## src/rtl/uv_apb_master.sv

```systemverilog
// APB4 initiator: turns single-beat agent requests into APB setup/access phases and
// returns read data and error/timeout status on a valid/ready response channel.
module uv_apb_master #(
  parameter int ALEN    = 12,
  parameter int DLEN    = 32,
  parameter int MLEN    = DLEN / 8,
  parameter int TMO_CYC = 256,
  parameter int TMO_W   = 16
) (
  input  logic            clk_i,
  input  logic            rst_i,
  input  logic            req_vld_i,
  output logic            req_rdy_o,
  input  logic            req_write_i,
  input  logic [ALEN-1:0] req_addr_i,
  input  logic [DLEN-1:0] req_wdata_i,
  input  logic [MLEN-1:0] req_strb_i,
  input  logic [2:0]      req_prot_i,
  output logic            rsp_vld_o,
  input  logic            rsp_rdy_i,
  output logic [DLEN-1:0] rsp_rdata_o,
  output logic            rsp_err_o,
  output logic            rsp_tmo_o,
  output logic            m_psel_o,
  output logic            m_penable_o,
  output logic [2:0]      m_pprot_o,
  output logic [ALEN-1:0] m_paddr_o,
  output logic [MLEN-1:0] m_pstrb_o,
  output logic            m_pwrite_o,
  output logic [DLEN-1:0] m_pwdata_o,
  input  logic [DLEN-1:0] m_prdata_i,
  input  logic            m_pready_i,
  input  logic            m_pslverr_i
);

  typedef enum logic [1:0] {IDLE, SETUP, ACCESS, RESP} state_e;

  localparam bit              TmoEn  = (TMO_CYC != 0);
  localparam logic [TMO_W-1:0] TmoLim = TMO_W'(TMO_CYC);

  state_e            state_q, state_d;
  logic [TMO_W-1:0]  cnt_q, cnt_d;
  logic              psel_q, psel_d;
  logic              penable_q, penable_d;
  logic [2:0]        pprot_q, pprot_d;
  logic [ALEN-1:0]   paddr_q, paddr_d;
  logic [MLEN-1:0]   pstrb_q, pstrb_d;
  logic              pwrite_q, pwrite_d;
  logic [DLEN-1:0]   pwdata_q, pwdata_d;
  logic              rsp_vld_q, rsp_vld_d;
  logic [DLEN-1:0]   rsp_rdata_q, rsp_rdata_d;
  logic              rsp_err_q, rsp_err_d;
  logic              rsp_tmo_q, rsp_tmo_d;

  always_ff @(posedge clk_i) begin
    if (rst_i) begin
      state_q     <= IDLE;
      cnt_q       <= '0;
      psel_q      <= 1'b0;
      penable_q   <= 1'b0;
      pprot_q     <= '0;
      paddr_q     <= '0;
      pstrb_q     <= '0;
      pwrite_q    <= 1'b0;
      pwdata_q    <= '0;
      rsp_vld_q   <= 1'b0;
      rsp_rdata_q <= '0;
      rsp_err_q   <= 1'b0;
      rsp_tmo_q   <= 1'b0;
    end else begin
      state_q     <= state_d;
      cnt_q       <= cnt_d;
      psel_q      <= psel_d;
      penable_q   <= penable_d;
      pprot_q     <= pprot_d;
      paddr_q     <= paddr_d;
      pstrb_q     <= pstrb_d;
      pwrite_q    <= pwrite_d;
      pwdata_q    <= pwdata_d;
      rsp_vld_q   <= rsp_vld_d;
      rsp_rdata_q <= rsp_rdata_d;
      rsp_err_q   <= rsp_err_d;
      rsp_tmo_q   <= rsp_tmo_d;
    end
  end

  always_comb begin
    state_d     = state_q;
    cnt_d       = cnt_q;
    psel_d      = psel_q;
    penable_d   = penable_q;
    pprot_d     = pprot_q;
    paddr_d     = paddr_q;
    pstrb_d     = pstrb_q;
    pwrite_d    = pwrite_q;
    pwdata_d    = pwdata_q;
    rsp_vld_d   = rsp_vld_q;
    rsp_rdata_d = rsp_rdata_q;
    rsp_err_d   = rsp_err_q;
    rsp_tmo_d   = rsp_tmo_q;
    unique case (state_q)
      IDLE: begin
        if (req_vld_i) begin
          paddr_d  = req_addr_i;
          pwrite_d = req_write_i;
          pwdata_d = req_wdata_i;
          // APB4 requires all strobes low on reads
          pstrb_d  = req_write_i ? req_strb_i : '0;
          pprot_d  = req_prot_i;
          psel_d   = 1'b1;
          state_d  = SETUP;
        end
      end
      SETUP: begin
        penable_d = 1'b1;
        state_d   = ACCESS;
      end
      ACCESS: begin
        if (m_pready_i) begin
          psel_d      = 1'b0;
          penable_d   = 1'b0;
          rsp_rdata_d = pwrite_q ? '0 : m_prdata_i;
          rsp_err_d   = m_pslverr_i;
          rsp_tmo_d   = 1'b0;
          rsp_vld_d   = 1'b1;
          state_d     = RESP;
        end else begin
          cnt_d = cnt_q + 1'b1;
          if (TmoEn && cnt_d == TmoLim) begin
            psel_d      = 1'b0;
            penable_d   = 1'b0;
            rsp_rdata_d = '0;
            rsp_err_d   = 1'b1;
            rsp_tmo_d   = 1'b1;
            rsp_vld_d   = 1'b1;
            state_d     = RESP;
          end
        end
      end
      RESP: begin
        if (rsp_rdy_i) begin
          rsp_vld_d = 1'b0;
          cnt_d     = '0;
          state_d   = IDLE;
        end
      end
      default: state_d = IDLE;
    endcase
  end

  assign req_rdy_o   = (state_q == IDLE);
  assign rsp_vld_o   = rsp_vld_q;
  assign rsp_rdata_o = rsp_rdata_q;
  assign rsp_err_o   = rsp_err_q;
  assign rsp_tmo_o   = rsp_tmo_q;
  assign m_psel_o    = psel_q;
  assign m_penable_o = penable_q;
  assign m_pprot_o   = pprot_q;
  assign m_paddr_o   = paddr_q;
  assign m_pstrb_o   = pstrb_q;
  assign m_pwrite_o  = pwrite_q;
  assign m_pwdata_o  = pwdata_q;

endmodule

```

## config.mk

```make
export PLATFORM = ihp-sg13g2
export DESIGN_NAME = uv_apb_master
export DESIGN_NICKNAME = d
export VERILOG_FILES = /design/src/rtl/uv_apb_master.sv
export SDC_FILE = /design/constraint.sdc
export NUM_CORES = 1
export LEC_CHECK = 0
export BUFFER_PORTS_ARGS = -buffer_cell sg13g2_buf_4
export CORE_ASPECT_RATIO = 2
export CORE_MARGIN = 24
export CORE_UTILIZATION = 33
export DETAILED_ROUTE_END_ITERATION = 16
export REMOVE_ABC_BUFFERS = 1
export SYNTH_ARGS = -nofsm -noshare
export SYNTH_HDL_FRONTEND = slang
export SYNTH_SLANG_ARGS = --single-unit
```

## constraint.sdc

```tcl
create_clock -name clk_i -period 1.5 [get_ports clk_i]
set_input_delay 0.075 -clock clk_i [delete_from_list [all_inputs] [get_ports clk_i]]
set_output_delay 0.075 -clock clk_i [all_outputs]
set_load 0.02 [all_outputs]
```

Word-level counts from Yosys, hierarchy flattened
Index checks and enable logic that the tools add are counted.
- $add $sub $neg: 1
- muxes and demuxes: 23
- equal/unequal tests: 8
- reduce and logical (&&, ||, !) cells: 12
- operator list (cell ; count):
    $mux 32 ; 3
    $mux 16 ; 2
    $pmux 16 s2 ; 1
    $add 16x1->16 const B ; 1
    $eq 16x9->1 const B ; 1
    $reduce_and 3->1 ; 4
    $mux 1 ; 8
    $mux 2 ; 4
    $pmux 2 s4 ; 1
    $reduce_bool 2->1 ; 4
    $ne 2x2->1 const B ; 3
    $pmux 1 s2 ; 3
    $reduce_and 2->1 ; 3
    $eq 2x2->1 const B ; 2
    $mux 4 ; 1
    $ne 3x3->1 const B ; 1
    $eq 2x1->1 const B ; 1
    $logic_not 2->1 ; 1
- input bits: 90
- register bits: 107
- logic and storage cells: 57

Depth between registers and ports, before layout
Gate-level depths: netlist of run 1.
- depth after elaboration: 5
- mapped depth: 7

Least setup slack after synthesis of run 1
OpenSTA, ideal clock, no wires.
- path type: reg2reg
- start point: reg state_q[1]
- end point: reg pstrb_q[3], in the netlist m_pstrb_o[3]
- clock period less this slack: 1.097 ns
- path buffers: 3
- data arrival time: 0.971 ns
- cell stages (with the launch flop): 8
- setup slack: 0.403 ns
- path through: dfrbpq_1 > buf_2 > nor2_1 > and2_1 > buf_2 > buf_2 > nand3_1 > a21oi_1
- longest elaborated chain between the ends: 2
- ends and longest elaborated chain (item ; RTL line ; source):
    start: declaration ; 41 ; state_e state_q, state_d;
    start signal: assignment ; 71 ; state_q <= state_d;
    $logic_not 2->1 ; - ;
    named net req_rdy_o ; 13 ; output logic req_rdy_o,
    $reduce_and 2->1 (no line) ; - ;
    end signal: assignment ; 77 ; pstrb_q <= pstrb_d;
    end: declaration ; 47 ; logic [MLEN-1:0] pstrb_q, pstrb_d;
The timed path passes the listed nets, and every way through them passes these cells.
A chain may end at the register's enable or synchronous reset.

Worst setup path in the final report of run 1
- start point: reg cnt_q[3]
- end point: reg rsp_rdata_q[3], in the netlist rsp_rdata_o[3]
- longest elaborated chain between the ends: 4
- ends and longest elaborated chain (item ; RTL line ; source):
    start: declaration ; 42 ; logic [TMO_W-1:0] cnt_q, cnt_d;
    start signal: assignment ; 72 ; cnt_q <= cnt_d;
    $add 16x1->16 ; 128 ; cnt_d = cnt_q + 1'b1;
    $eq 16x9->1 ; 129 ; if (TmoEn && cnt_d == TmoLim) begin
    $reduce_bool 2->1 (no line) ; - ;
    $reduce_and 2->1 (no line) ; - ;
    end signal: assignment ; 81 ; rsp_rdata_q <= rsp_rdata_d;
    end: declaration ; 51 ; logic [DLEN-1:0] rsp_rdata_q, rsp_rdata_d;
Every way passes these cells.

==> run summary, run 1 <==
The flow ran to the end, but the final reports show violations. The checks that failed: fanout limit. For this block, the via count after detailed routing is between 4000 and 5000.

For this run, the number of Yosys warnings is 1. Measured against its own limit, the worst slew margin works out to between 80% and 90%. The post-CTS setup buffer count came out at 0. After synthesis the cells add up to 9130 sq um. The worst voltage drop across the vdd grid is roughly 14 mV. Summed over all cells, the static leakage comes to between 800 and 900 nW. The number of iterations in the first detailed-routing pass came out at 4. The min-delay analysis places its worst path in the category input pin to flip-flop.

The count of antenna diodes in the layout came out at 0. The post-synthesis cell count came out at 550. The row count is 61. The CTS sink count is between 100 and 150. For this run, the top clock speed supported by timing is around 710 MHz. Summed over its instances, the top area cell type makes up about 57% of the synthesized netlist area.

The die span in x is between 150 and 200 um. The filler-free cell count of the finished design is 959. The detailed-route DRC error count came out at 0. The power density over the cells is about 510 nW/um^2.

At the pin with the least slew margin, the transition time is 395.6 ps. The placed instance count came out at 850. Setup repair after global routing left no endpoint under its margin. The setup TNS after final layout came out at 0 ps.

The number of storage elements in the synthesis netlist came out at 107. The total track usage came out at a little under 7%. The final layout net count is between 1000 and 1500.

The hold slack is 47.22 ps. The clock-pin slew on the worst setup and hold paths is roughly 30 ps. The final worst setup slack came out at 101.2 ps.

The element type at the critical path start is a flip-flop. The worst setup path is of the flip-flop to flip-flop kind. The post-synthesis average cell area came out at 16.60 sq um. The worst setup path is captured at a flip-flop.

Max-cap violations in this run came to 0. In this run the standard cell core region covers roughly 27000 sq um. In this run the remaining antenna-violating nets after routing total 0. In the finished design, the share of the clock period the worst path needs comes to between 90% and 100%.

CTS placed an instance of sg13g2_buf_8 at the clock tree root. The vertical die dimension is about 280 um. Setup violations remaining at the end of the flow were counted as 0. The die footprint is 46910 sq um.

The biggest area contributor in the post-synthesis netlist is sg13g2_dfrbpq_1. The number of H-tree levels is 4. The total power is around 7.4 mW.

For this run the aggregate overflow at the end of global routing stands at 0. The time the final worst path needs with I/O delays and setup came out at roughly 1400 ps. The clock tree from TritonCTS is built. After detailed routing, the total wire length is 23750 um. The via density per instance is about 5. The largest fanout on the critical path came out at 8. The global-route wire length before repair is approximately 36000 um. The per-cell routed wire length is 24.77 um.

The max-fanout violation count came out at 1. The final hold violation count came out at 0. The pin count of the biggest net entering global routing came out at 17. Yosys instantiated no cell more often than sg13g2_nand2_1. The data arrival at the endpoint of the critical path came out at 1570 ps. 180 I/O pins were placed.

The number of antenna violations at the first check in global routing came out at 0. The number of buffers inserted by port buffering came out at approximately 180. By count the netlist is led by sg13g2_nand2_1 (143), sg13g2_dfrbpq_1 (107), sg13g2_a21oi_1 (69), sg13g2_inv_1 (47), sg13g2_o21ai_1 (45). The number of tap instances came out at 0. The number of buffers inserted during clock tree synthesis came out at 17. The post-synthesis cell type count is 32. In this run the deepest clock path goes through 2 buffers.

The most used flip-flop cell after synthesis is sg13g2_dfrbpq_1. The post-placement worst setup slack is roughly 130 ps. The via count of the first global-routing pass is 5102. The worst clock skew on the final layout came out at ~4.6 ps.

The violation count after the first detailed-route iteration is between 200 and 250. Of the cells placed in the final design, the portion with a size suffix greater than 1 is 21.48%. The weighted congestion at the end of routability-driven global placement came out at about 0.56. Compared with the post-synthesis result, the final layout area differs by 60.39%. The final count of pins violating max slew is 0.

The initial utilization of the core area, before any placement, comes to between 30% and 40%. The clock latency reported for the late side of the worst-skew pair came out at ~300 ps. After synthesis, the cell types taking the most area are sg13g2_dfrbpq_1 (57%), sg13g2_nand2_1 (11%), sg13g2_a21oi_1 (6.9%).

The estimated wirelength of the detail-placed design is between 15000 and 20000 um. The part of the Yosys area used for sequential elements came out at 57.41%. Data on the critical path is required at its endpoint by 1680 ps.
[placed cells by master (no fill, tap or decap)]
master                netlist  final
sg13g2_a21o_1               5      5
sg13g2_a21oi_1             69     69
sg13g2_buf_2               14      2
sg13g2_nor3_2               1      1
sg13g2_nor4_2               2      2
sg13g2_mux2_1               1      1
sg13g2_or3_1                1      1
sg13g2_nand2b_1             4      4
sg13g2_dlygate4sd3_1        0     87
sg13g2_buf_4                2    180
sg13g2_nand4_1             11     11
sg13g2_tiehi                1    107
sg13g2_inv_1               47     52
sg13g2_buf_1               23     55
sg13g2_buf_8                3      3
sg13g2_and2_1               9      9
sg13g2_nand2_1            143    143
sg13g2_nor2b_1              1      1
sg13g2_and4_2               1      1
sg13g2_and4_1               5      5
sg13g2_nor2_2               1      1
sg13g2_nor4_1               4      4
sg13g2_nor2_1              11     11
sg13g2_or4_1                2      2
sg13g2_dfrbpq_1           107    107
sg13g2_o21ai_1             45     45
sg13g2_nand3_1             15     15
sg13g2_nor3_1               4      4
sg13g2_nand3b_1             4      4
sg13g2_a22oi_1              2      2
sg13g2_a221oi_1             6      6
sg13g2_and3_1               3      3
sg13g2_buf_16               3     16
[cell families after synthesis]
group / share of synthesized area, %
AO/OA/AOI/OAI: 13.21
buffers and inverters: 8.605
flip-flops: 57.41
multiplexers: 0.1987
other: 0.07949
AND/OR/NAND/NOR: 20.49
[worst max-delay path: stages (launching register included)]
cell and delay (ps):
sg13g2_dfrbpq_1 250, sg13g2_and4_1 190, sg13g2_nand4_1 210, sg13g2_a22oi_1 160
sg13g2_buf_8 120, sg13g2_buf_2 80, sg13g2_buf_1 170, sg13g2_o21ai_1 90
[final timing paths]
path	start	endpoint	slack [ps]	cells after the start
min reg2reg	rsp_rdata_o[1]	rsp_rdata_o[1]	300	2
max reg2reg	cnt_q[3]	rsp_rdata_o[3]	100	7
min	rsp_rdy_i	state_q[1]	50	3
max	cnt_q[3]	rsp_rdata_o[3]	100	7
[what timing repair did]
action,in CTS,in global routing
gates resized for setup,0,0
endpoints found under the hold margin,88,0
hold buffers,87,0
[per-stage QoR]
| stage | util (%) | cell area, sq um |
|---|---|---|
| final | 54.00 | 14640 |
| after global placement | 45.85 | 12430 |
| after global routing | 54.00 | 14640 |
| after CTS | 54.00 | 14640 |
| after floorplan | - | 9370 |
| after detailed placement | 45.90 | 12450 |
[state kept, by name, summed over array words and instances (netlist names)]
signal	flops
cnt_q	16
m_paddr_o	12
m_penable_o	1
m_pprot_o	3
m_psel_o	1
m_pstrb_o	4
m_pwdata_o	32
m_pwrite_o	1
rsp_err_o	1
rsp_rdata_o	32
rsp_tmo_o	1
rsp_vld_o	1
state_q	2
[power breakdown]
part	internal (mW)	switching (mW)
Clock	1.61	0.838
Combinational	0.459	0.406
Sequential	4.05	0.0576
Total	6.11	1.30
[metal layers]
layer / vias up / share of wire, % / track usage [%] / routed length [um]
Metal1: 2622 / - / - / -
Metal2: 2218 / 53 / 17.59 / 12540
Metal3: 75 / 46 / 10.82 / 10850
Metal4: 0 / 1.5 / 0.01889 / 361
Metal5: - / 0 / 0 / 0
[final cells by class]
class	count	area (sq um)
fillers	1478	12470
tie cells	107	776.6
clock buffers	17	749.3
multi-input cells	350	3095
inverters	47	255.8
clock inverters	5	27.22
flip-flops and latches	107	5242
repair buffers	326	4498
No activity file was read; power rests on OpenSTA's default activity.
==> inputs of run 2 (changes only) <==
==> constraint.sdc (replaced) <==
create_clock -name clk_i -period 1.32 [get_ports clk_i]
set_input_delay 0.066 -clock clk_i [delete_from_list [all_inputs] [get_ports clk_i]]
set_output_delay 0.066 -clock clk_i [all_outputs]
set_load 0.02 [all_outputs]
==> run 2 against run 1 <==
The run still ends with fanout limit unresolved. Critical path depth down 2. Critical path type unchanged. Critical endpoint is now rsp_vld_o. Highest routed layer unchanged. Sequential share of layout area down 0.33 points. Count of clock-buffer cells in the layout unchanged. Final area up 0.94%.
==> run summary, run 2 (synthesis results as in run 1) <==
The flow ran to the end, but the final reports show violations. The data required time at the worst endpoint is 1460 ps (-220 ps). The time the final worst path needs with I/O delays and setup was 1239 ps (-160.2 ps). The worst clock skew on the final layout came out at 11.56 ps (+6.961 ps). The start of the worst register-to-register path is cnt_q[3]. The die footprint came out at 46910 sq um (unchanged). The violation count after the first detailed-route iteration came out at 146 (-35%). The via total after detailed routing is 4854 (-1.2%). The total power is 8.457 mW (+14%).

The number of buffers inserted by port buffering is 179 (unchanged). The initial core utilization is 33.67% (unchanged). The number of antenna violations at the first check in global routing came out at 0 (unchanged). The setup-violating endpoint count in the final report is 0 (unchanged). The critical path is of the flip-flop to flip-flop type. The CTS sink count is 107 (unchanged). The clock latency reported for the late side of the worst-skew pair is 300 ps (about the same).

The min-delay analysis places its worst path in the category input pin to flip-flop. The count of antenna-violating nets left after detailed routing is 0 (unchanged). For hold timing, the worst endpoint is state_q[1].

The checks that failed: fanout limit. The power density over the cells came out at 572.1 nW/um^2 (+13%). The global-route wire length before repair is 35860 um (-1.3%). The aggregate routed wire length came out at 23720 um (-0.14%). The setup slack of the worst register-to-register path came to 80 ps (-20 ps). The weighted congestion at the end of routability-driven global placement came out at 0.5484 (-2.1%). The via count of the first global-routing pass is 5094 (-0.16%). The worst hold path begins at rsp_rdy_i.

The highest achievable clock rate was 807.4 MHz (+13%). The total track usage came out at 6.790% (-0.13 points). The count of max-cap constraint violations came out at 0 (unchanged). The number of tap instances is 0 (unchanged).

The number of buffers inserted during clock tree synthesis is 17 (unchanged). The reported leakage power came out at 904.3 nW (+0.49%). The post-route cell area is 14780 sq um (+0.94%). The tree is rooted in a sg13g2_buf_8. The row count came out at 61 (unchanged).

The largest fanout on the critical path came out at 7 (-1). The vertical die dimension was 283.2 um (unchanged). The post-CTS setup buffer count came out at 0 (unchanged).

The boundary pin count came out at 180 (unchanged). The worst voltage drop across the vdd grid is 18.00 mV (+31%). Setup repair after global routing left no endpoint under its margin. The die span in x is 165.6 um (unchanged). The estimated wirelength of the detail-placed design is 18380 um (-1.0%). The total cell area at the placement stage is 12620 sq um (+1.4%). The growth of design area from synthesis to finish came out at 61.90%. Leaving out fill and tap cells, the most frequent cell in the layout is sg13g2_buf_4. TritonCTS built the clock tree.

The worst slew margin relative to its limit came out at 90.77% (+6.5 points). The pin count of the biggest net entering global routing was 17 (unchanged). The overall overflow remaining after global route came out at 0 (unchanged).

The per-cell routed wire length came out at 24.55 um (-0.87%). The portion of the clock cycle consumed by the worst path in the final layout is 93.83% (+0.58 points). The number of H-tree levels is 4 (unchanged). The detailed-route DRC error count is 0 (unchanged). The final layout net count came out at 1053 (+0.67%). The via density per instance was 5.025 (-2.0%).

The number of iterations in the first detailed-routing pass is 4 (unchanged). The storage element area is 5242 sq um (unchanged). The worst setup path is launched from a flip-flop.

The number of fill cells in the layout came out at 1434 (-3.0%). The data arrival at the endpoint of the critical path came out at 1380 ps (-190 ps). The sort of element at the end of the critical path is a flip-flop. The area of the multi-input gates was 3095 sq um (unchanged). The final count of pins violating max slew was 0 (unchanged). The total core area is 27120 sq um (unchanged).

The clock-pin slew on the worst setup and hold paths is 30 ps (about the same). The actual slew at the worst max-slew pin came to 231.3 ps (-164.2 ps). In the layout the commonest cells are sg13g2_buf_4 (179), sg13g2_nand2_1 (143), sg13g2_dfrbpq_1 (107), sg13g2_tiehi (107), sg13g2_dlygate4sd3_1 (85).

The final hold violation count came out at 0 (unchanged). The endpoint identified for the worst register-to-register timing path is rsp_vld_o. The max-fanout violation count came out at 1 (unchanged).

The count of antenna diodes in the layout came out at 0 (unchanged). The worst hold path stage count is 3 (unchanged). The fraction of final layout cells with drive strength greater than 1 is 22.67% (+1.2 points). The maximum clock insertion buffer count was 2 (unchanged). The number of cells on the worst reg-to-reg path came to 5 (-2).
[run 2: changes by cell type in the layout (fill, tap and decap cells not counted)]
cell / previous run / this run
sg13g2_buf_4: 180 / 179
sg13g2_dlygate4sd3_1: 87 / 85
sg13g2_buf_1: 55 / 51
sg13g2_buf_8: 3 / 9
sg13g2_buf_2: 2 / 10
[run 2: worst max path at each step]
stage	from	depth (start not counted)	to
after CTS	cnt_q[7]	6	rsp_rdata_o[13]
after global placement	cnt_q[9]	6	rsp_rdata_o[28]
after detailed placement	cnt_q[7]	6	rsp_rdata_o[13]
after floorplan	cnt_q[3]	4	m_psel_o
after global routing	cnt_q[3]	5	rsp_vld_o
final	cnt_q[3]	5	rsp_vld_o
[run 2: power by group]
group / total [mW] / switching (mW) / internal [mW]
clock: 2.78 / 0.949 / 1.83
sequential: 4.66 / 0.0628 / 4.60
combinational: 1.02 / 0.470 / 0.548
[run 2: critical path, cell delays in order, from the launching register on]
cell	delay (ps)
sg13g2_dfrbpq_1	190
sg13g2_buf_1	140
sg13g2_and2_1	140
sg13g2_and4_1	210
sg13g2_nand3_1	200
sg13g2_a221oi_1	190
[run 2: cell type report]
| class | instances | share of cell area (%) |
|---|---|---|
| clock buffer | 17 | 5.069 |
| timing repair buffer | 333 | 31.36 |
| inverter | 47 | 1.731 |
| multi-input combinational | 350 | 20.94 |
| tie | 107 | 5.253 |
| clock inverter | 5 | 0.1841 |
| sequential | 107 | 35.46 |
[run 2: repair_timing]
action,CTS,global route
hold buffers,85,0
hold endpoints to repair,85,0
setup endpoints to repair,0,3
resized for setup,0,1
[run 2: routing by layer]
layer   GRT usage (%)  vias to the layer above  routed length [um]
Metal1              -                     2623                   -
Metal2          16.99                     2174               12520
Metal3          10.84                       57               10850
Metal4              0                        0                 348
Metal5              0                        -                   0
[run 2: stage by stage]
stage / instances / setup slack, ps / utilization (%) / hold slack (ps) / setup TNS (ps)
global placement: 859 / 83.79 / 46.52 / 225.6 / 0
detailed placement: 859 / 77.77 / 46.52 / 230.2 / 0
CTS: 966 / 64.00 / 54.51 / 41.07 / 0
floorplan: 611 / -303.7 / - / 118.7 / -21060
finish: 966 / 81.42 / 54.51 / 52.33 / 0
global route: 966 / 20.68 / 54.51 / 44.15 / 0
